$ cat src/rtl/shift_cmd_sequencer.sv
// Command sequencer for the 8-bit universal shift register: one load plus
// an N-step shift/rotate per accepted command, with a done pulse and held result.
module shift_cmd_sequencer #(
    parameter int WIDTH = 8,
    parameter int CNT_W = 3
) (
    input  logic             clk,
    input  logic             rst,
    input  logic             cmd_valid,
    output logic             cmd_ready,
    input  logic [2:0]       cmd_op,
    input  logic [CNT_W-1:0] cmd_amt,
    input  logic             cmd_nload,
    input  logic [WIDTH-1:0] cmd_data,
    input  logic [WIDTH-1:0] reg_q,
    output logic [1:0]       sr_mode,
    output logic [WIDTH-1:0] sr_data,
    output logic             sr_left_in,
    output logic             sr_right_in,
    output logic             busy,
    output logic             done,
    output logic [WIDTH-1:0] result
);

    localparam logic [1:0] S_IDLE  = 2'd0;
    localparam logic [1:0] S_LOAD  = 2'd1;
    localparam logic [1:0] S_SHIFT = 2'd2;
    localparam logic [1:0] S_DONE  = 2'd3;

    localparam logic [2:0] OP_SHL = 3'd1;
    localparam logic [2:0] OP_SHR = 3'd2;
    localparam logic [2:0] OP_ROL = 3'd3;
    localparam logic [2:0] OP_ROR = 3'd4;
    localparam logic [2:0] OP_ASR = 3'd5;

    localparam logic [1:0] M_HOLD  = 2'd0;
    localparam logic [1:0] M_RIGHT = 2'd1;
    localparam logic [1:0] M_LEFT  = 2'd2;
    localparam logic [1:0] M_LOAD  = 2'd3;

    logic [1:0]       state;
    logic [CNT_W-1:0] cnt;
    logic [2:0]       op_q;
    logic [CNT_W-1:0] amt_q;
    logic [WIDTH-1:0] data_q;

    logic             accept;
    logic [CNT_W-1:0] cmd_steps;
    logic [CNT_W-1:0] lat_steps;

    // Ops 0/6/7 never shift, so their amount is forced to zero here; this
    // keeps SHIFT unreachable for them even when nload skips the load.
    function automatic logic is_shift_op(input logic [2:0] op);
        return (op >= OP_SHL) && (op <= OP_ASR);
    endfunction

    assign accept    = cmd_valid && cmd_ready;
    assign cmd_steps = is_shift_op(cmd_op) ? cmd_amt : '0;
    assign lat_steps = is_shift_op(op_q) ? amt_q : '0;

    assign cmd_ready = (state == S_IDLE);
    assign busy      = (state != S_IDLE);
    assign done      = (state == S_DONE);

    always_ff @(posedge clk) begin
        if (!rst) begin
            state  <= S_IDLE;
            cnt    <= '0;
            op_q   <= '0;
            amt_q  <= '0;
            data_q <= '0;
            result <= '0;
        end else begin
            case (state)
                S_IDLE: begin
                    if (accept) begin
                        op_q   <= cmd_op;
                        amt_q  <= cmd_amt;
                        data_q <= cmd_data;
                        cnt    <= cmd_steps;
                        if (!cmd_nload)
                            state <= S_LOAD;
                        else if (cmd_steps != '0)
                            state <= S_SHIFT;
                        else
                            state <= S_DONE;
                    end
                end
                S_LOAD: begin
                    state <= (lat_steps != '0) ? S_SHIFT : S_DONE;
                end
                S_SHIFT: begin
                    cnt <= cnt - 1'b1;
                    if (cnt <= 1)
                        state <= S_DONE;
                end
                default: begin
                    // The last shift landed on the entering edge, so reg_q is final here.
                    result <= reg_q;
                    state  <= S_IDLE;
                end
            endcase
        end
    end

    always_comb begin
        sr_mode     = M_HOLD;
        sr_data     = '0;
        sr_left_in  = 1'b0;
        sr_right_in = 1'b0;
        case (state)
            S_LOAD: begin
                sr_mode = M_LOAD;
                sr_data = data_q;
            end
            S_SHIFT: begin
                // The register shifts its parallel input, so reg_q is fed back.
                sr_data = reg_q;
                case (op_q)
                    OP_SHL: sr_mode = M_LEFT;
                    OP_ROL: begin
                        sr_mode    = M_LEFT;
                        sr_left_in = reg_q[WIDTH-1];
                    end
                    OP_SHR: sr_mode = M_RIGHT;
                    OP_ROR: begin
                        sr_mode     = M_RIGHT;
                        sr_right_in = reg_q[0];
                    end
                    OP_ASR: begin
                        sr_mode     = M_RIGHT;
                        sr_right_in = reg_q[WIDTH-1];
                    end
                    default: sr_mode = M_HOLD;
                endcase
            end
            default: ;
        endcase
    end

endmodule

$ cat config.mk
export PLATFORM = ihp-sg13g2
export DESIGN_NAME = shift_cmd_sequencer
export DESIGN_NICKNAME = d
export VERILOG_FILES = /design/src/rtl/shift_cmd_sequencer.sv
export SDC_FILE = /design/constraint.sdc
export NUM_CORES = 1
export LEC_CHECK = 0
export CORE_ASPECT_RATIO = 0.75
export CORE_MARGIN = 30
export CORE_UTILIZATION = 39
export CTS_CLUSTER_DIAMETER = 60
export DETAILED_ROUTE_END_ITERATION = 8
export DONT_BUFFER_PORTS = 1
export GPL_TIMING_DRIVEN = 0
export HOLD_SLACK_MARGIN = 0.06
export PLACE_DENSITY = 0.52
export SLEW_MARGIN = 20
export SYNTH_ARGS = -nofsm -noshare
export SYNTH_HDL_FRONTEND = slang
export SYNTH_SLANG_ARGS = --single-unit
$ cat constraint.sdc
create_clock -name clk -period 0.95 [get_ports clk]
set_input_delay 0 -clock clk [delete_from_list [all_inputs] [get_ports clk]]
set_output_delay 0 -clock clk [all_outputs]
set_load 0.01 [all_outputs]
* Yosys cells after proc, flatten, opt, wreduce, memory -nomap -nowiden *
Index checks and enable logic that the tools add are counted.
W data, S select, Z words.

storage, ports and cells
  register bits after elaboration = 27
  input port bits = 26
  output and inout bits = 23

operators by class
  add/sub/neg operators = 1
  magnitude comparators = 5
  eq/ne operators = 10
  mux-type cells = 17
  reduce and logical (&&, ||, !) cells = 14

operators with widths
  kind                   count
  $pmux W8 S2            1
  $mux W3                3
  $pmux W2 S2            2
  $eq A3 B2 Y1 const B   2
  $eq A3 B3 Y1 const B   2
  $ge A3 B1 Y1 const B   2
  $le A3 B3 Y1 const B   2
  $mux W2                3
  $pmux W2 S3            1
  $pmux W3 S2            1
  $reduce_and A2 Y1      3
  $reduce_bool A3 Y1     2
  $reduce_or A3 Y1       2
  $mux W1                5
  $eq A2 B2 Y1 const B   2
  $reduce_bool A2 Y1     2
  $eq A3 B1 Y1 const B   1
  $le A3 B1 Y1 const B   1
  $logic_and A1 B1 Y1    3
  $sub A3 B1 Y3 const B  1
  $eq A2 B1 Y1 const B   1
  $logic_not A2 Y1       1
  $ne A2 B1 Y1 const B   1
  $ne A2 B2 Y1 const B   1
  other kinds (2)        2

* Depth between registers and ports, before layout *
Gate-level depths: netlist of the first run.

  word-level depth = 8
  mapped depth = 6
  mapped depth without buffers = 4

* Worst setup path after synthesis of the first run *
OpenSTA, ideal clock, no wires.

  kind = register to register
  start point = register state[0]
  end point = register op_q[1]
  library setup time = 0.117 ns
  arrival time = 0.768 ns
  data required time = 0.833 ns
  path slack = 0.065 ns
  cell stages (with the launch flop) = 7
  cell sequence = dfrbpq_1 > nor2_2 > and2_1 > buf_8 > buf_16 > mux2_1 > and2_1

between the ends
  cells in the longest elaborated chain, start to end = 3

ends and longest elaborated chain
  item                                    RTL line  source
  start: declaration                      41        logic [1:0] state;
  start signal: assignment                90        state <= (lat_steps != '0) ? S_SHIFT : S_DONE;
  $logic_not A2 Y1 (*)                    61        assign cmd_ready = (state == S_IDLE);
  net cmd_ready                           10        output logic cmd_ready,
  $logic_and A1 B1 Y1                     57        assign accept = cmd_valid && cmd_ready;
  $reduce_and A2 Y1 (no source line) (*)  n/a
  end signal: assignment                  77        op_q <= cmd_op;
  end: declaration                        43        logic [2:0] op_q;

The timed path passes the listed nets; every way through them passes the cells marked *.
A chain may end at the register's enable or synchronous reset.

* Final worst setup path of the first run *
  start point = register state[1]
  end point = output port sr_mode[1]

between the ends
  cells in the longest elaborated chain, start to end = 2
  elaborated cells between the ends (all ways) = 3
  classes of those cells = 2 x eq/ne; 1 x mux

ends and longest elaborated chain
  item                                          RTL line  source
  $eq A2 B2 Y1 or $eq A2 B1 Y1 (tied branches)  111       case (state)
  $pmux W2 S2 (*)                               111
  end: declaration                              16        output logic [1:0] sr_mode,

Every way passes the cells marked *; elsewhere a longest branch is shown, timed or not.

==> results of run 1 <==
## per-stage QoR
stage / instances / hold slack (ps)
finish: 237 / 17.71
floorplan: 185 / 77.80
CTS: 236 / 17.78
detailed placement: 194 / 102.9
global placement: 185 / 105.4
global route: 237 / 22.60
## what timing repair did
action                                  4_1_cts  5_1_grt
endpoints found under the setup margin       32       37
hold endpoints to repair                     27        1
gates resized for setup                      40       14
setup buffers                                13        4
pin swaps                                    14        6
cloned                                        0        0
## final cells by class
| type | count | area, um^2 |
|---|---|---|
| inverters | 14 | 96.16 |
| repair buffers | 47 | 767.5 |
| multi-input cells | 108 | 1188 |
| clock inverters | 1 | 5.443 |
| fillers | 341 | 2682 |
| clock buffers | 5 | 72.58 |
| flip-flops and latches | 27 | 1326 |
| plain buffers | 8 | 132.5 |
| tie cells | 27 | 196.0 |
## power groups by stage
stage,clock network [W],logic [W],registers (W)
after global routing,0.000475,0.000809,0.00173
after detailed placement,0,0.000492,0.00174
final,0.000424,0.000755,0.00172
after floorplan,0,0.000392,0.00172
after global placement,0,0.000466,0.00174
after CTS,0.000440,0.000710,0.00172
## cells by family (layout without fill, tap and decap cells)
group	after synthesis	count (layout)
and+or+nand+nor	61	61
AOI/OAI and AO/OA	31	31
DFF	27	27
buffers and inverters	23	75
muxes	16	16
other	1	27
## state kept, by name, summed over array words and instances, names as in the netlist
| name | count |
|---|---|
| cnt | 3 |
| op_q | 3 |
| result | 8 |
| amt_q | 3 |
| data_q | 8 |
| state | 2 |
## Yosys cell counts, types with 4 or more instances
master / n / area (um^2)
nor3_1: 5 / 45.36
nor2_1: 4 / 29.03
buf_1: 4 / 29.03
nand2_1: 17 / 123.4
a21oi_1: 13 / 117.9
and2_1: 17 / 154.2
nand2b_1: 5 / 45.36
a22oi_1: 8 / 86.79
mux2_1: 16 / 290.3
dfrbpq_1: 27 / 1323
nor2b_1: 4 / 36.29
inv_1: 13 / 70.76
o21ai_1: 6 / 54.43
## final timing paths
kind | from | end | slack (ps)
worst min register to register | result[6] | result[6] | 340
worst max register to register | state[1] | data_q[6] | -80
worst min-delay path | cmd_data[6] | data_q[6] | 20
worst max-delay path | state[1] | sr_mode[1] | -90
## layer usage
metal   part of all wire  GRT usage  up-vias  wire [um]
Metal3              0.41    0.07053       25       2788
Metal5                 0          0        -          0
Metal4             0.020          0        0        139
Metal2              0.57     0.1135      586       3952
Metal1                 -          -      691          -
## worst max-delay path, stage by stage (launching register included)
cell      delay [ps]
dfrbpq_2         200
buf_1             80
buf_8             80
buf_16            70
nor2b_2          120
buf_8             90
buf_8             70
a21o_1           150
==> summary.md, run 1 <==
| Metric | Value |
|---|---|
| Status | complete, but fails checks |
| Failing checks | negative setup slack |
| Placed inst area | 2934 um^2 |
| Endpoints failing setup | 28 |
| Yosys warns | 1 |
| Dpl ws | -320.5 ps |
| DRC violation count after routing | 0 |
| Commonest non-fill, non-tap cell in the layout | tiehi |
| Cell Int Power | 0.002310 W |
| Critical Setup Path Class | register to output port |
| Sw Share | 0.2035 |
| Drt first pass iters | 4 |
| Vias in the first global route | 1386 |
| Fraction of power consumed by combinational cells | 0.260 |
| CTS H-tree lvls | 2 |
| Antenna cells | 0 |
| Synth Register Bits | 27 |
| Startpoint Class | register |
| Crit. End Element | output port |
| Pwr Total | 0.002901 W |
| Final WL | 6880 um |
| # hold bufs at CTS | 23 |
| Final period util | 1.097 |
| Via density | 5.494 |
| Hpwl dp | 5220 um |
| Reg clk slew, reported paths | 50 ps |
| GRT overflow | 0 |
| Die Wd | 155.7 um |
| Post-synthesis mux area share | 0.1083 |
| Reg2Reg Depth | 7 |
| Std cell rows | 18 |
| Commonest cells after routing, fill and taps aside | 27 x tiehi, 25 x dfrbpq_1, 23 x dlygate4sd3_1, 17 x and2_1 |
| Vert. Die Dim | 131.8 um |
| Compound-Gate Fraction of Synth Area | 0.1170 |
| DR iter-0 viols | 49 |
| Max-fanout violation count | 0 |
| Final Net Count | 264 |
| Mapped Cells | 159 |
| Post-synthesis cell area | 2680 um^2 |
| Well Taps | 0 |
| Clock Skew | 3.896 ps |
| P per Cell Area | 766.3 nW/um^2 |
| Worst-path maximum fanout | 8 |
| Sequential share of the synthesized area | 0.4936 |
| RSZ-0062 raised after global routing | true |
| Fmax | 0.9597 GHz |
| VDD IR max | 5892 uV |
| HP Class | input pin to register |
| Total CTS buffers | 5 |
| Crit path arrival time | 1040 ps |
| Clk pwr share | 0.146 |
| Setup_tns | -1820 ps |
| GP Congestion | 0.4984 |
| GRT Util Overall | 0.04491 |
| Yosys cell types | 28 |
| First-pass GRT wire length | 10090 um |
| Die ar. | 20520 um^2 |
| Largest family of logic cells by synthesized area | simple AND/OR/NAND/NOR gates |
| Clk Latency, worst-skew pair | 190 ps |
| Fin crit period | 1042 ps |
| Average wire per standard cell | 29.03 um |
| Simple-gate share of the synthesized area | 0.2004 |
| Finished Cell Area | 3785 um^2 |
| Area of the core | 6467 um^2 |
| Starting Density | 0.4144 |
| Max Slew Vio Count | 0 |
| Synthesis-to-finish area growth | 41.23% |
| Xor/xnor share of the synthesized area | 0 |
| Hold depth | 2 |
| Final hold vios | 0 |
| Port Buf Inserts | 0 |
| Initial antenna violation count | 0 |
| Share of cells above drive strength 1 | 0.1941 |
| Mean Syn Cell Area | 16.85 um^2 |
| Relative slew slack | 0.9087 |
| Req. time, crit path | 950 ps |
| Worst-margin pin slew | 229.0 ps |
| Net Switching | 0.0005904 W |
| ANT nets after route | 0 |
| CTS Buffer Depth | 2 |
| CTS tree | done |
| Fin util | 0.5853 |
| P_leak | 198.7 nW |
| Sequential Power Share | 0.594 |
| Via count | 1302 |
| Largest net degree at the start of global routing | 9 |
| Main synth FF type | dfrbpq_1 |
| Clock sink count | 27 |
| Root Buffer Master | buf_4 |
| Max cap viols | 0 |
| Setup ws final | -91.95 ps |
| # IOs | 49 |
Power figures use the tool's default switching activity.
==> run 2: changes to the inputs <==
- CORE_ASPECT_RATIO: 0.75 -> default
- CORE_UTILIZATION: 39 -> 55
- PLACE_DENSITY: 0.52 -> 0.7
==> summary.md, run 2 (synthesis results as in run 1) <==
| Metric | Value |
|---|---|
| Status | complete, but fails checks |
| Failing checks | negative setup slack |
| Crit path cell chain | buf_2, buf_8, nor2b_2, buf_2, buf_8, a22oi_1, inv_2 |
| DRT Metal2 WL | 4304 um (+8.9%) |
| GRT overflow | 0 (unchanged) |
| CTS tree | done |
| Max Slew Vio Count | 0 (unchanged) |
| Highest-delay cell along the critical path | dfrbpq_2 |
| Final Net Count | 271 (+2.7%) |
| Port Buf Inserts | 0 (unchanged) |
| DR iter-0 viols | 79 (+61%) |
| Total CTS buffers | 5 (unchanged) |
| DRC violation count after routing | 0 (unchanged) |
| Endpoints failing setup | 33 (+18%) |
| CTS H-tree lvls | 2 (unchanged) |
| Cell depth of the worst setup path | 7 (unchanged) |
| Via density | 5.820 (+5.9%) |
| Drt first pass iters | 4 (unchanged) |
| GRT Util Overall | 0.05265 (+0.007738) |
| Biggest regs | data_q (8), result (8) |
| Clock Skew | 23.51 ps (+19.61 ps) |
| Relative slew slack | 0.9042 (-0.004442) |
| ANT nets after route | 0 (unchanged) |
| First-pass GRT wire length | 9799 um (-2.9%) |
| Top sig layer | Metal4 |
| Slowest stage delay, CP | 220 ps (+20 ps) |
| Max cap viols | 0 (unchanged) |
| Req. time, crit path | 950 ps (about the same) |
| WL Metal3 | 3045 um (+9.2%) |
| Starting Density | 0.5698 (+0.1554) |
| P_leak | 89.81 nW (-55%) |
| Clk Latency, worst-skew pair | 230 ps (+40 ps) |
| Area of the multi-input gates | 1256 um^2 (+5.6%) |
| Via count | 1420 (+9.1%) |
| Reg clk slew, reported paths | 100 ps (+50 ps) |
| Std cell rows | 18 (unchanged) |
| Final period util | 1.163 (+0.06599) |
| Vert. Die Dim | 129.8 um (-1.5%) |
| Clock sink count | 27 (unchanged) |
| Critical Setup Path Class | register to output port |
| Antenna cells | 0 (unchanged) |
| Max-fanout violation count | 0 (unchanged) |
| Worst path top cell family by delay | buffers and inverters |
| DR WL Metal4 | 248 um (+78%) |
| P per Cell Area | 734.8 nW/um^2 (-4.1%) |
| Vias in the first global route | 1362 (-1.7%) |
| HP Class | input pin to register |
| Initial antenna violation count | 0 (unchanged) |
| Hold depth | 3 (+1) |
| Synthesis-to-finish area growth | 49.42% |
| Pwr Total | 0.002943 W (+1.5%) |
| RSZ-0062 raised after global routing | true |
| Crit path arrival time | 1100 ps (+60 ps) |
| Commonest non-fill, non-tap cell in the layout | tiehi |
| Reg2Reg Depth | 7 (unchanged) |
| Hpwl dp | 4926 um (-5.6%) |
| Register area | 1326 um^2 (unchanged) |
| Average wire per standard cell | 31.14 um (+7.3%) |
| WP buf/inv | 5 (unchanged) |
| Die ar. | 16850 um^2 (-18%) |
| Final WL | 7598 um (+10%) |
| Share of cells above drive strength 1 | 0.2500 (+0.05591) |
| Final hold vios | 0 (unchanged) |
| Largest net degree at the start of global routing | 9 (unchanged) |
| Fmax | 0.9053 GHz (-5.7%) |
| Layout fillers | 136 (-60%) |
| Well Taps | 0 (unchanged) |
| CTS Buffer Depth | 2 (unchanged) |
| Fin crit period | 1105 ps (+62.69 ps) |
| Commonest cells after routing, fill and taps aside | 27 x tiehi, 26 x dlygate4sd3_1, 25 x dfrbpq_1, 18 x buf_1, 17 x and2_1 |
| # IOs | 49 (unchanged) |
| VDD IR max | 6565 uV (+11%) |
| Startpoint Class | register |
| Root Buffer Master | buf_2 |
| Worst-path maximum fanout | 8 (unchanged) |
| Setup_tns | -3124 ps (-1304 ps) |
| Die Wd | 129.8 um (-17%) |
| Setup ws final | -154.6 ps (-62.69 ps) |
| Worst-margin pin slew | 240.1 ps (+11.14 ps) |
| Area of the core | 4703 um^2 (-27%) |
| Crit. End Element | output port |
| GP Congestion | 0.5171 (+3.8%) |
==> run 2: through the flow <==
stage | cells | worst slack, ps | hold WS [ps] | util | instance area (um^2)
after global placement | 185 | -27.74 | 108.7 | 0.6100 | 2869
final | 244 | -154.6 | 95.71 | 0.8515 | 4004
after global routing | 244 | -194.7 | 104.0 | 0.8515 | 4004
after floorplan | 185 | 65.32 | 77.80 | - | 2869
after detailed placement | 194 | -309.2 | 109.7 | 0.6238 | 2934
after CTS | 229 | -109.5 | -108.3 | 0.7662 | 3603
==> run 2: what timing repair did <==
item / 4_1_cts / 5_1_grt
endpoints found under the setup margin: 34 / 37
pin swaps: 14 / 19
hold buffers: 25 / 1
setup buffers: 4 / 15
endpoints found under the hold margin: 27 / 2
resized for setup: 36 / 37
==> run 2: tightest hold or removal path, delay by kind of cell <==
kind             cells  cell delay (ps)
AND/OR/NAND/NOR      3              300
==> run 2: final timing paths <==
path	slack, ps	start	end
setup / recovery	-150	state[0]	sr_data[3]
hold / removal	100	cmd_amt[1]	state[0]
setup reg to reg	-150	state[1]	data_q[6]
hold reg to reg	350	result[2]	result[2]
==> run 2: final cells by class <==
| type | instances | share of cell area |
|---|---|---|
| Sequential cell | 27 | 0.3312 |
| Multi-Input combinational cell | 108 | 0.3135 |
| Timing Repair Buffer | 53 | 0.2288 |
| Tie cell | 27 | 0.04894 |
| Buffer | 9 | 0.03897 |
| Inverter | 14 | 0.02583 |
| Clock buffer | 5 | 0.01133 |
| Clock inverter | 1 | 0.001359 |
==> run 2: power by group <==
group / internal (W) / total (W) / switching [W]
registers: 0.00165 / 0.00171 / 0.0000567
logic: 0.000513 / 0.000870 / 0.000357
clock network: 0.000110 / 0.000362 / 0.000253
==> run 2: per-layer routing <==
metal,vias to the layer above,GRT usage
Metal5,-,0
Metal4,0,0.0007937
Metal1,704,-
Metal3,54,0.08250
Metal2,662,0.1331
==> run 3: changes to the inputs <==
- SKIP_CTS_REPAIR_TIMING: default -> 1
- clock period: 0.95 -> 1.2 ns (I/O delays scaled with it)
==> summary.md, run 3 (synthesis results as in run 1) <==
| Metric | Value |
|---|---|
| Fin util | 0.7427 (-0.1088) |
| Drt first pass iters | 4 (unchanged) |
| Share of cells above drive strength 1 | 0.1278 (-0.1222) |
| Commonest cells after routing, fill and taps aside | 27 x tiehi, 27 x dlygate4sd3_1, 25 x dfrbpq_1, 17 x and2_1, 17 x nand2_1 |
| CTS tree | done |
| DRT Metal2 WL | 3511 um (-18%) |
| Well Taps | 0 (unchanged) |
| Clk Latency, worst-skew pair | 220 ps (about the same) |
| WL Metal3 | 2691 um (-12%) |
| Die Wd | 129.8 um (unchanged) |
| Port Buf Inserts | 0 (unchanged) |
| Initial antenna violation count | 0 (unchanged) |
| First-pass GRT wire length | 8769 um (-11%) |
| Req. time, crit path | 1310 ps (+360 ps) |
| Final WL | 6274 um (-17%) |
| GRT overflow | 0 (unchanged) |
| Max Slew Vio Count | 0 (unchanged) |
| CTS Buffer Depth | 2 (unchanged) |
| Antenna cells | 0 (unchanged) |
| DRC violation count after routing | 0 (unchanged) |
| DR WL Metal4 | 71 um (-71%) |
| Total CTS buffers | 5 (unchanged) |
| Endpoints failing setup | 0 (-100%) |
| Reg clk slew, reported paths | 90 ps (about the same) |
| VDD IR max | 6336 uV (-3.5%) |
| Status | finished clean |
| Final period util | 0.9531 |
| # IOs | 49 (unchanged) |
| Via density | 5.441 (-6.5%) |
| Average wire per standard cell | 27.64 um (-11%) |
| Crit. End Element | register |
| Synthesis-to-finish area growth | 30.33% |
| Crit path arrival time | 1250 ps (+150 ps) |
| P per Cell Area | 604.1 nW/um^2 (-18%) |
| Root Buffer Master | buf_2 |
| HP Class | input pin to output port |
| Relative slew slack | 0.8643 (-0.03995) |
| Fin crit period | 1144 ps |
| Via count | 1235 (-13%) |
| DR iter-0 viols | 54 (-32%) |
| Worst-margin pin slew | 340.3 ps (+100.2 ps) |
| Setup_tns | 0 ps (+3124 ps) |
| Worst-path maximum fanout | 8 (unchanged) |
| GP Congestion | 0.5171 (unchanged) |
| Vias in the first global route | 1250 (-8.2%) |
| Final Net Count | 254 (-6.3%) |
| P_leak | 100.9 nW (+12%) |
| Largest net degree at the start of global routing | 9 (unchanged) |
| Max-fanout violation count | 0 (unchanged) |
| CTS H-tree lvls | 2 (unchanged) |
| Vert. Die Dim | 129.8 um (unchanged) |
| Startpoint Class | register |
| Hpwl dp | 4926 um (unchanged) |
| Critical Setup Path Class | register to register |
| Starting Density | 0.5698 (unchanged) |
| Die ar. | 16850 um^2 (unchanged) |
| Std cell rows | 18 (unchanged) |
| Max cap viols | 0 (unchanged) |
| Final hold vios | 0 (unchanged) |
| Area of the core | 4703 um^2 (unchanged) |
| Hold slack | 102.0 ps (+6.267 ps) |
| GRT Util Overall | 0.04807 (-0.004581) |
| ANT nets after route | 0 (unchanged) |
| Clock sink count | 27 (unchanged) |
| Fmax | 0.8744 GHz |
| Biggest regs | data_q (8), result (8) |
| Clock Skew | 14.31 ps (-9.195 ps) |
[run 3: cell count changes in the layout (fill, tap and decap cells not counted), moves of 5 or more]
cell,before,now
a21oi_1,5,13
a21oi_2,8,0
buf_1,18,5
buf_16,6,1
buf_8,9,2
nand2_1,6,17
nand2_2,12,1
[run 3: worst paths after layout]
path / start / endpoint / slack, ps / cells past startpoint
max: state[1] / data_q[6] / 60 / 7
min: reg_q[7] / sr_left_in / 100 / 1
max reg2reg: state[1] / data_q[6] / 60 / 7
min reg2reg: result[4] / result[4] / 350 / 2
[run 3: metrics by stage]
stage	power, W	instance area [um^2]	worst slack, ps	cells
CTS	0.002021	2985	-141.0	200
finish	0.002110	3493	56.31	227
global placement	0.001738	2869	222.3	185
detailed placement	0.001766	2934	-59.17	194
floorplan	0.001673	2869	315.3	185
global route	0.002198	3493	-3.923	227
[run 3: power by group]
group | internal [W] | total, W | switching (W)
sequential | 0.00131 | 0.00135 | 0.0000406
combinational | 0.000271 | 0.000486 | 0.000215
clock | 0.0000866 | 0.000273 | 0.000186
total | 0.00167 | 0.00211 | 0.000441
[run 3: worst max-delay path, cell delays in order, from the launching register on]
cell	delay, ps
dfrbpq_2	220
nor2_2	130
and2_1	140
buf_8	100
buf_16	70
buf_4	110
mux2_1	180
and2_1	80
[run 3: area by class of cell]
class	count	area [um^2]
inverters	14	87.09
tie cells	27	196.0
clock inverters	1	5.443
fillers	215	1210
flip-flops and latches	27	1326
plain buffers	9	132.5
multi-input cells	108	1145
clock buffers	5	45.36
repair buffers	36	555.2
[run 3: layer usage]
layer | vias up | share of wire | track usage
Metal1 | 669 | - | -
Metal2 | 543 | 0.56 | 0.1183
Metal3 | 23 | 0.43 | 0.07839
Metal4 | 0 | 0.011 | 0
Metal5 | - | 0 | 0
